--- config.mk ---
export PLATFORM = ihp-sg13g2
export DESIGN_NAME = dec2ps2_tx
export DESIGN_NICKNAME = d
export VERILOG_FILES = /design/src/rtl/ps2_pkg.sv /design/src/rtl/dec2ps2_tx_dec2key.sv /design/src/rtl/dec2ps2_tx.sv
export SDC_FILE = /design/constraint.sdc
export NUM_CORES = 1
export LEC_CHECK = 0
export ABC_AREA = 1
export BUFFER_PORTS_ARGS = -buffer_cell sg13g2_buf_2
export CORE_MARGIN = 24
export CORE_UTILIZATION = 50
export DETAILED_ROUTE_END_ITERATION = 8
export PLACE_DENSITY_LB_ADDON = 0.15
export SYNTH_ARGS = -nofsm -noshare
export SYNTH_HDL_FRONTEND = slang
export SYNTH_HIERARCHICAL = 1
export SYNTH_SLANG_ARGS = --single-unit
--- constraint.sdc ---
create_clock -name clk -period 1.2 [get_ports clk]
set_clock_uncertainty 0.1 [all_clocks]
set_input_delay 0.06 -clock clk [delete_from_list [all_inputs] [get_ports clk]]
set_output_delay 0.06 -clock clk [all_outputs]
set_load 0.01 [all_outputs]
--- src/rtl/ps2_pkg.sv ---
// Shared constants, FSM state type and frame builder for the PS/2 digit transmitter.
package ps2_pkg;

  localparam int unsigned FRAME_BITS = 11;

  localparam logic [7:0] SC_DIG0 = 8'h45;
  localparam logic [7:0] SC_DIG1 = 8'h16;
  localparam logic [7:0] SC_DIG2 = 8'h1E;
  localparam logic [7:0] SC_DIG3 = 8'h26;
  localparam logic [7:0] SC_DIG4 = 8'h25;
  localparam logic [7:0] SC_DIG5 = 8'h2E;
  localparam logic [7:0] SC_DIG6 = 8'h36;
  localparam logic [7:0] SC_DIG7 = 8'h3D;
  localparam logic [7:0] SC_DIG8 = 8'h3E;
  localparam logic [7:0] SC_DIG9 = 8'h46;

  localparam logic [7:0] BREAK_PREFIX = 8'hF0;

  typedef enum logic [1:0] {
    IDLE   = 2'd0,
    BIT_HI = 2'd1,
    BIT_LO = 2'd2,
    GAP    = 2'd3
  } state_t;

  // Frame in transmit order from bit 0: start, data LSB first, odd parity, stop.
  function automatic logic [FRAME_BITS-1:0] make_frame(input logic [7:0] code);
    return {1'b1, ~^code, code, 1'b0};
  endfunction

endpackage

--- src/rtl/dec2ps2_tx_dec2key.sv ---
// Combinational decimal digit to Set-2 make-code lookup with a legal flag.
module dec2key
  import ps2_pkg::*;
(
  input  logic [7:0] dec,
  output logic [7:0] code,
  output logic       legal
);

  // Digit lookup; anything above 9 is flagged illegal.
  always_comb begin
    code  = 8'h00;
    legal = 1'b1;
    case (dec)
      8'd0:    code = SC_DIG0;
      8'd1:    code = SC_DIG1;
      8'd2:    code = SC_DIG2;
      8'd3:    code = SC_DIG3;
      8'd4:    code = SC_DIG4;
      8'd5:    code = SC_DIG5;
      8'd6:    code = SC_DIG6;
      8'd7:    code = SC_DIG7;
      8'd8:    code = SC_DIG8;
      8'd9:    code = SC_DIG9;
      default: legal = 1'b0;
    endcase
  end

endmodule

--- src/rtl/dec2ps2_tx.sv ---
// PS/2 keyboard-side transmitter: sends the Set-2 keystroke for a decimal digit.
// Define PS2_BREAK_EN to append the break sequence (F0 prefix plus code).
module dec2ps2_tx
  import ps2_pkg::*;
#(
  parameter int unsigned CLK_DIV = 2500,
  parameter int unsigned GAP_DIV = 5000
) (
  input  logic       clk,
  input  logic       rst,
  input  logic [7:0] dec,
  input  logic       valid,
  output logic       ready,
  output logic       busy,
  output logic       done,
  output logic       err,
  output logic       ps2_clk,
  output logic       ps2_data
);

  localparam int unsigned CNT_W = 16;
  localparam int unsigned IDX_W = 4;
  localparam logic [CNT_W-1:0] HALF_LAST = CNT_W'(CLK_DIV - 1);
  localparam logic [IDX_W-1:0] BIT_LAST  = IDX_W'(FRAME_BITS - 1);
`ifdef PS2_BREAK_EN
  localparam int unsigned FRM_W = 2;
  localparam logic [CNT_W-1:0] GAP_LAST   = CNT_W'(GAP_DIV - 1);
  localparam logic [FRM_W-1:0] FRAME_LAST = FRM_W'(2);
`endif

  state_t                  state_q, state_n;
  logic [CNT_W-1:0]        cnt_q, cnt_n;
  logic [IDX_W-1:0]        idx_q, idx_n;
  logic [FRAME_BITS-1:0]   sh_q, sh_n;
`ifdef PS2_BREAK_EN
  logic [FRM_W-1:0]        frm_q, frm_n;
  logic [7:0]              code_q, code_n;
`endif
  logic                    clk_n, data_n, ready_n, busy_n, done_n, err_n;
  logic [7:0]              key_code;
  logic                    key_legal;

  dec2key u_dec2key (
    .dec   (dec),
    .code  (key_code),
    .legal (key_legal)
  );

  // State, counters, shift register and registered line/status outputs.
  always_ff @(posedge clk or posedge rst) begin
    if (rst) begin
      state_q  <= IDLE;
      cnt_q    <= '0;
      idx_q    <= '0;
      sh_q     <= '1;
`ifdef PS2_BREAK_EN
      frm_q    <= '0;
      code_q   <= '0;
`endif
      ps2_clk  <= 1'b1;
      ps2_data <= 1'b1;
      ready    <= 1'b1;
      busy     <= 1'b0;
      done     <= 1'b0;
      err      <= 1'b0;
    end else begin
      state_q  <= state_n;
      cnt_q    <= cnt_n;
      idx_q    <= idx_n;
      sh_q     <= sh_n;
`ifdef PS2_BREAK_EN
      frm_q    <= frm_n;
      code_q   <= code_n;
`endif
      ps2_clk  <= clk_n;
      ps2_data <= data_n;
      ready    <= ready_n;
      busy     <= busy_n;
      done     <= done_n;
      err      <= err_n;
    end
  end

  // Next-state sequencing; line levels follow from the next state and frame bit.
  always_comb begin
    state_n = state_q;
    cnt_n   = cnt_q;
    idx_n   = idx_q;
    sh_n    = sh_q;
`ifdef PS2_BREAK_EN
    frm_n   = frm_q;
    code_n  = code_q;
`endif
    done_n  = 1'b0;
    err_n   = 1'b0;

    case (state_q)
      IDLE: begin
        if (valid) begin
          if (key_legal) begin
            sh_n    = make_frame(key_code);
            cnt_n   = '0;
            idx_n   = '0;
`ifdef PS2_BREAK_EN
            frm_n   = '0;
            code_n  = key_code;
`endif
            state_n = BIT_HI;
          end else begin
            err_n = 1'b1;
          end
        end
      end
      BIT_HI: begin
        if (cnt_q == HALF_LAST) begin
          cnt_n   = '0;
          state_n = BIT_LO;
        end else begin
          cnt_n = cnt_q + CNT_W'(1);
        end
      end
      BIT_LO: begin
        if (cnt_q == HALF_LAST) begin
          cnt_n = '0;
          if (idx_q != BIT_LAST) begin
            idx_n   = idx_q + IDX_W'(1);
            sh_n    = {1'b1, sh_q[FRAME_BITS-1:1]};
            state_n = BIT_HI;
          end else begin
            state_n = IDLE;
            done_n  = 1'b1;
`ifdef PS2_BREAK_EN
            if (frm_q != FRAME_LAST) begin
              frm_n   = frm_q + FRM_W'(1);
              state_n = GAP;
              done_n  = 1'b0;
            end
`endif
          end
        end else begin
          cnt_n = cnt_q + CNT_W'(1);
        end
      end
`ifdef PS2_BREAK_EN
      GAP: begin
        if (cnt_q == GAP_LAST) begin
          cnt_n   = '0;
          idx_n   = '0;
          sh_n    = make_frame((frm_q == FRM_W'(1)) ? BREAK_PREFIX : code_q);
          state_n = BIT_HI;
        end else begin
          cnt_n = cnt_q + CNT_W'(1);
        end
      end
`endif
      default: state_n = IDLE;
    endcase

    clk_n   = (state_n != BIT_LO);
    data_n  = (state_n == BIT_HI || state_n == BIT_LO) ? sh_n[0] : 1'b1;
    ready_n = (state_n == IDLE);
    busy_n  = (state_n != IDLE);
  end

endmodule

==> metrics.md, run 1 <==
| Metric | Value |
|---|---|
| CTS tree | done |
| Die ar. | 0.0187 mm2 |
| Final setup viols | 0 |
| Wirelength, routed | 6630 um |
| Reg2Reg Setup Slack | 60 ps |
| Synth Cell Area | 0.00393 mm2 |
| Cell Rows | 22 |
| Hold slack | 89.1 ps |
| Crit start category | flip-flop |
| Yosys warns | 4 |
| Final net count | 385 |
| Worst hold path class | in -> async |
| Syn Area/Cell | 13.8 um2 |
| Crit path launch | cnt_q[12] |
| Overall Power | 2.33 mW |
| Seq/Total Area, Yosys | 0.486 |
| Critical path peak fanout | 3 |
| TritonCTS buffer count | 9 |
| Die Width | 137 um |
| Clk slew on worst S/H paths | 40 ps |
| Routed vias/inst | 5.20 |
| Worst-Margin Slew | 191 ps |
| LEAKAGE | 177 nW |
| Area Overhead vs Synth | 23.5% |
| R2R depth | 9 |
| RePlAce Congestion | 0.515 |
| I/O pin total | 17 |
| Crit-path max cell delay | 200 ps |
| CP required | 1200 ps |
| CP endpoint kind | flip-flop |
| Finished Core Util | 0.660 |
| Final Worst Setup Slack | 57.3 ps |
| Number of global-route vias before repair | 1940 |
| Setup WS pre-CTS | -122 ps |
| Clk Latency, worst-skew pair | 230 ps |
| Power density cells | 480 mW/mm2 |
| Routed length on Metal3 | 3160 um |
| WS Path Type | reg -> reg |
| Count of cell types in the netlist | 26 |
| Die height | 137 um |
| Final instance area | 0.00485 mm2 |
| 1st-pass router iterations | 4 |
| Metal4 Wirelength | 109 um |
| Clock root buffer | buf_4 |
| Antenna violations before repair | 0 |
| Crit path cell chain | nor2_2, nand3_1, nor2_2, buf_1, and2_1, nand3_1, nand2_2, nand2_2, nor2b_1 |
| Synthesized Nets | 295 |
| Placed Area | 0.00447 mm2 |
| CP bufs+invs | 1 |
| DRT Metal2 WL | 3360 um |
| Slew Viols, Final | 0 |
| Status | completed |
| DR DRC count | 0 |
| Post-route insts no fill | 373 |
| R2r startpoint | cnt_q[12] |
| HPWL after DPL | 5060 um |
| RSZ-0062 raised after global routing | yes |
| TAP cells | 0 |
| Max-fanout violation count | 0 |
| CP max-delay cell | dfrbpq_2 |
| Htree depth | 3 |
| Seq cells post-synth | 39 |
| Final worst path period share | 0.952 |
| Max Root-Sink Buffers | 2 |
| Slew margin rel. | 0.924 |
| Max_cap viols | 0 |
| Hold Fails Final Rpt | 0 |
| Sum of negative setup slack | 0 ps |
| IO Port Bufs | 16 |
| Worst setup path endpoint | ps2_data |
| Clock sinks | 39 |
| Synth Instances | 284 |
| Final ANT Viol Nets | 0 |
| Core area | 0.00734 mm2 |
| FMAX | 875 MHz |
| Worst path depth | 9 |
| Total GRT Usage | 0.0510 |
| Share of cells above drive strength 1 | 0.257 |
| Critical path's top delay family | simple AND/OR/NAND/NOR gates |
| Peak supply drop | 7.19 mV |
| Initial Util | 0.535 |
| Worst flop-to-flop path endpoint | ps2_data |
| Total global routing overflow | 0 |
| Largest net degree at the start of global routing | 9 |
| Data arrival, critical path | 1140 ps |
| Dpl cells | 349 |
| Initial DRC count | 114 |
| N_diodes | 0 |
| Global-route wire length before repair | 10600 um |
| Vias | 1939 |
| DR WL/cell | 17.8 um |
| Fin crit period | 1140 ps |
-- worst min path at each step --
stage          slack, ps   from       to  depth (start not counted)
3_3_place_gp         150  valid      err                          3
2_1_floorplan         50  valid      err                          2
5_1_grt              100    rst  sh_q[8]                          2
6_report              90    rst  sh_q[8]                          2
4_1_cts               90    rst  sh_q[8]                          2
3_5_place_dp         150  valid      err                          3
-- synthesized netlist by cell type, drive strengths merged --
cell | count | area, um2
nor3 | 17 | 169
and3 | 1 | 12.7
xnor2 | 6 | 87.1
nand3 | 13 | 118
nand3b | 1 | 12.7
dfrbpq | 39 | 1910
nor2b | 7 | 74.4
a21oi | 18 | 163
nand2 | 58 | 443
o21ai | 15 | 136
inv | 47 | 276
nand4 | 3 | 32.7
nor2 | 41 | 316
xor2 | 1 | 14.5
and2 | 5 | 45.4
buf | 5 | 50.8
nand2b | 6 | 59.9
tielo | 1 | 7.26
-- kinds of logic (layout without fill, tap and decap cells) --
logic type / after synthesis / after routing / synth area share
simple gates: 152 / 152 / 0.327
xor+xnor: 7 / 7 / 0.0259
other cells: 1 / 1 / 0.00185
compound gates: 33 / 33 / 0.0762
flops: 39 / 39 / 0.486
buf+inv: 52 / 141 / 0.0831
-- power breakdown --
part	total (mW)	internal (mW)	switching, mW
logic	0.0730	0.0312	0.0417
clock network	0.555	0.277	0.278
registers	1.70	1.70	0.000773
total	2.33	2.01	0.320
-- layer usage --
layer,up-vias,part of all wire,global-route usage
Metal5,-,0,0
Metal4,0,0.016,0
Metal3,24,0.48,0.0937
Metal2,821,0.51,0.112
Metal1,1094,-,-
-- layout by cell type (no fill, tap or decap), types with 14 or more instances in the layout --
| master | Yosys | layout |
|---|---|---|
| dfrbpq_1 | 39 | 26 |
| buf_2 | 0 | 23 |
| nand2_1 | 52 | 44 |
| inv_1 | 42 | 42 |
| nand2_2 | 6 | 14 |
| nor2_1 | 36 | 26 |
| buf_1 | 3 | 54 |
| a21oi_1 | 18 | 18 |
| nor2_2 | 5 | 15 |
| o21ai_1 | 15 | 15 |
-- timing repair --
item	4_1_cts	5_1_grt
hold buffers	1	0
gates resized for setup	2	37
hold endpoints to repair	1	0
setup buffers	0	15
setup endpoints to repair	7	31
gates cloned	0	0
pin swaps	1	20
-- registers in the layout (all words and copies together) (netlist names) --
register / count
busy: 1
cnt_q: 16
done: 1
err: 1
idx_q: 4
ps2_clk: 1
ps2_data: 1
ready: 1
sh_q: 11
state_q: 2
-- final cells by class --
class	instances	area [um2]
multi-input cells	192	1770
tie cells	1	7.26
flip-flops and latches	39	1930
clock buffers	9	131
inverters	47	278
fillers	408	2490
clock inverters	1	5.44
repair buffers	84	722
-- worst register-to-register path, stage by stage, from the launching register on --
cell	delay, ps
dfrbpq_2	200
nor2_2	80
nand3_1	110
nor2_2	100
buf_1	80
and2_1	90
nand3_1	80
nand2_2	60
nand2_2	60
nor2b_1	60
Power figures use the tool's default switching activity.
==> run 2: changes to the inputs <==
- CELL_PAD_IN_SITES_DETAIL_PLACEMENT: not set -> 0
- CELL_PAD_IN_SITES_GLOBAL_PLACEMENT: not set -> 1
- CORE_UTILIZATION: 50 -> 42
==> run 2 against run 1 <==
Clock power about the same. Via count up 3.3%. Global-route usage down 0.54 points. Fmax down 4.8%. Utilization down 9.3 points. Wire length up 4.3%. Die area up 12%. Final cell count up 2.4%. Combinational power up 9.9%. Critical path depth down 1. Non-clock buffer count up 9. Register-to-register slack worse by 60 ps. Critical path type unchanged. Largest cell class unchanged.
==> metrics.md, run 2 (synthesis gave the netlist of run 1 again) <==
| Metric | Value |
|---|---|
| Status | completed |
| Die Width | 145 um (+5.9%) |
| Worst-Margin Slew | 210 ps (+19.0 ps) |
| Final Worst Setup Slack | 0.0350 ps (-57.3 ps) |
| Cell Rows | 24 (+9.1%) |
| Crit-path max cell delay | 200 ps (about the same) |
| Die ar. | 0.0209 mm2 (+12%) |
| Overall Power | 2.34 mW (+0.36%) |
| Setup WS pre-CTS | -167 ps (-44.9 ps) |
| Critical path peak fanout | 4 (+1) |
| Crit path cell chain | nand2_2, buf_1, nor2b_1, nand3_1, nor3_2, nand3_1, nand2b_2, nor2b_2 |
| Number of flip-flops under the largest register name | 16 (unchanged) |
| N_diodes | 0 (unchanged) |
| CP endpoint kind | flip-flop |
| Total GRT Usage | 0.0456 (-0.00542) |
| Clk slew on worst S/H paths | 40 ps (about the same) |
| Leading cell types in the layout, fill and taps excluded | buf_1 (64), nand2_1 (46), inv_1 (43) |
| Peak supply drop | 4.22 mV (-41%) |
| 1st-pass router iterations | 4 (unchanged) |
| Total global routing overflow | 0 (unchanged) |
| Htree depth | 3 (unchanged) |
| Final ANT Viol Nets | 0 (unchanged) |
| Hold Fails Final Rpt | 0 (unchanged) |
| Regs by FF count | cnt_q x16, sh_q x11, idx_q x4 |
| TAP cells | 0 (unchanged) |
| CP required | 1210 ps (about the same) |
| I/O pin total | 17 (unchanged) |
| Number of global-route vias before repair | 2054 (+5.9%) |
| CP bufs+invs | 1 (unchanged) |
| Initial DRC count | 88 (-23%) |
| Critical path's top delay family | simple AND/OR/NAND/NOR gates |
| CTS tree | done |
| Clock sinks | 39 (unchanged) |
| Share of cells above drive strength 1 | 0.233 (-0.0244) |
| CP max-delay cell | dfrbpq_2 |
| Most frequent cell on the critical path | nand3_1 |
| Sum of negative setup slack | 0 ps (unchanged) |
| Core area | 0.00875 mm2 (+19%) |
| HPWL after DPL | 5290 um (+4.7%) |
| Vias | 2003 (+3.3%) |
| Initial Util | 0.449 (-0.0860) |
| IO Port Bufs | 16 (unchanged) |
| WS Path Type | reg -> reg |
| Die height | 145 um (+5.9%) |
| TritonCTS buffer count | 9 (unchanged) |
| Clock root buffer | buf_4 |
| Final worst path period share | 1.00 (+0.0477) |
| Max-fanout violation count | 0 (unchanged) |
| RSZ-0062 raised after global routing | yes |
| Most common cell after layout, fill and taps aside | buf_1 |
| Global-route wire length before repair | 11300 um (+6.5%) |
| Slew margin rel. | 0.916 (-0.00757) |
| Power density cells | 471 mW/mm2 (-2.0%) |
| Area Overhead vs Synth | 26.4% |
| Finished Core Util | 0.567 (-0.0930) |
| Crit start category | flip-flop |
| Worst hold path class | in -> async |
| FMAX | 833 MHz (-4.8%) |
| DR DRC count | 0 (unchanged) |
| Biggest register | cnt_q |
| Max_cap viols | 0 (unchanged) |
| Wirelength, routed | 6920 um (+4.3%) |
| Data arrival, critical path | 1210 ps (+70 ps) |
| Clk Latency, worst-skew pair | 230 ps (about the same) |
| Slew Viols, Final | 0 (unchanged) |
| Max Root-Sink Buffers | 2 (unchanged) |
| Final net count | 394 (+2.3%) |
| Antenna violations before repair | 0 (unchanged) |
| Fin crit period | 1200 ps (+57.3 ps) |
| Routed vias/inst | 5.24 (+0.87%) |
| LEAKAGE | 257 nW (+45%) |
| RePlAce Congestion | 0.495 (-4.0%) |
| Largest net degree at the start of global routing | 9 (unchanged) |
| Final setup viols | 0 (unchanged) |
| DR WL/cell | 18.1 um (+1.9%) |
-- run 2: cell types whose count changed in the layout (fill, tap and decap cells not counted), moves of 3 or more --
cell and delta:
nor3_2 +3, buf_1 +10, dfrbpq_1 +6, buf_2 -3, dfrbpq_2 -6, nor3_1 -3, buf_8 +4
-- run 2: what timing repair did --
item / 4_1_cts / 5_1_grt
resized for setup: 5 / 32
setup buffers: 2 / 7
pin swaps: 4 / 11
setup endpoints to repair: 15 / 30
hold buffers: 1 / 0
hold endpoints to repair: 1 / 0
-- run 2: power breakdown --
group          switching (mW)  internal, mW
clock network           0.280         0.277
logic                  0.0444        0.0358
registers            0.000599          1.70
total                   0.325          2.01
-- run 2: path summary, 6_finish.rpt --
check | startpoint | end | slack, ps | depth (start not counted)
max | cnt_q[8] | cnt_q[15] | 0.03 | 8
min | rst | state_q[0] | 110 | 2
max reg2reg | cnt_q[8] | cnt_q[15] | 0.03 | 8
min reg2reg | sh_q[10] | sh_q[10] | 180 | 1
max in group asynchronous | rst | ready | 610 | 3
min in group clk | dec[3] | err | 130 | 4
-- run 2: routing by layer --
metal	global-route usage	vias to the layer above	share of wire	wire length (um)
Metal5	0	-	0	0
Metal4	0	0	0.0085	59
Metal3	0.0784	20	0.46	3200
Metal2	0.107	868	0.53	3660
Metal1	-	1115	-	-
-- run 2: metrics by stage --
| stage | hold slack (ps) | instance area [um2] | std cells |
|---|---|---|---|
| global placement | 145 | 4570 | 362 |
| detailed placement | 136 | 4570 | 362 |
| floorplan | 47.6 | 3930 | 284 |
| finish | 110 | 4970 | 382 |
| global route | 118 | 4970 | 382 |
| CTS | 111 | 4750 | 375 |
-- run 2: final cells by class --
cell class                 instances  area [um2]
clock buffer                       9         131
clock inverter                     1        5.44
fill                             518        3790
inverter                          47         276
multi-input combinational        192        1790
sequential                        39        1920
tie                                1        7.26
timing repair buffer              93         833
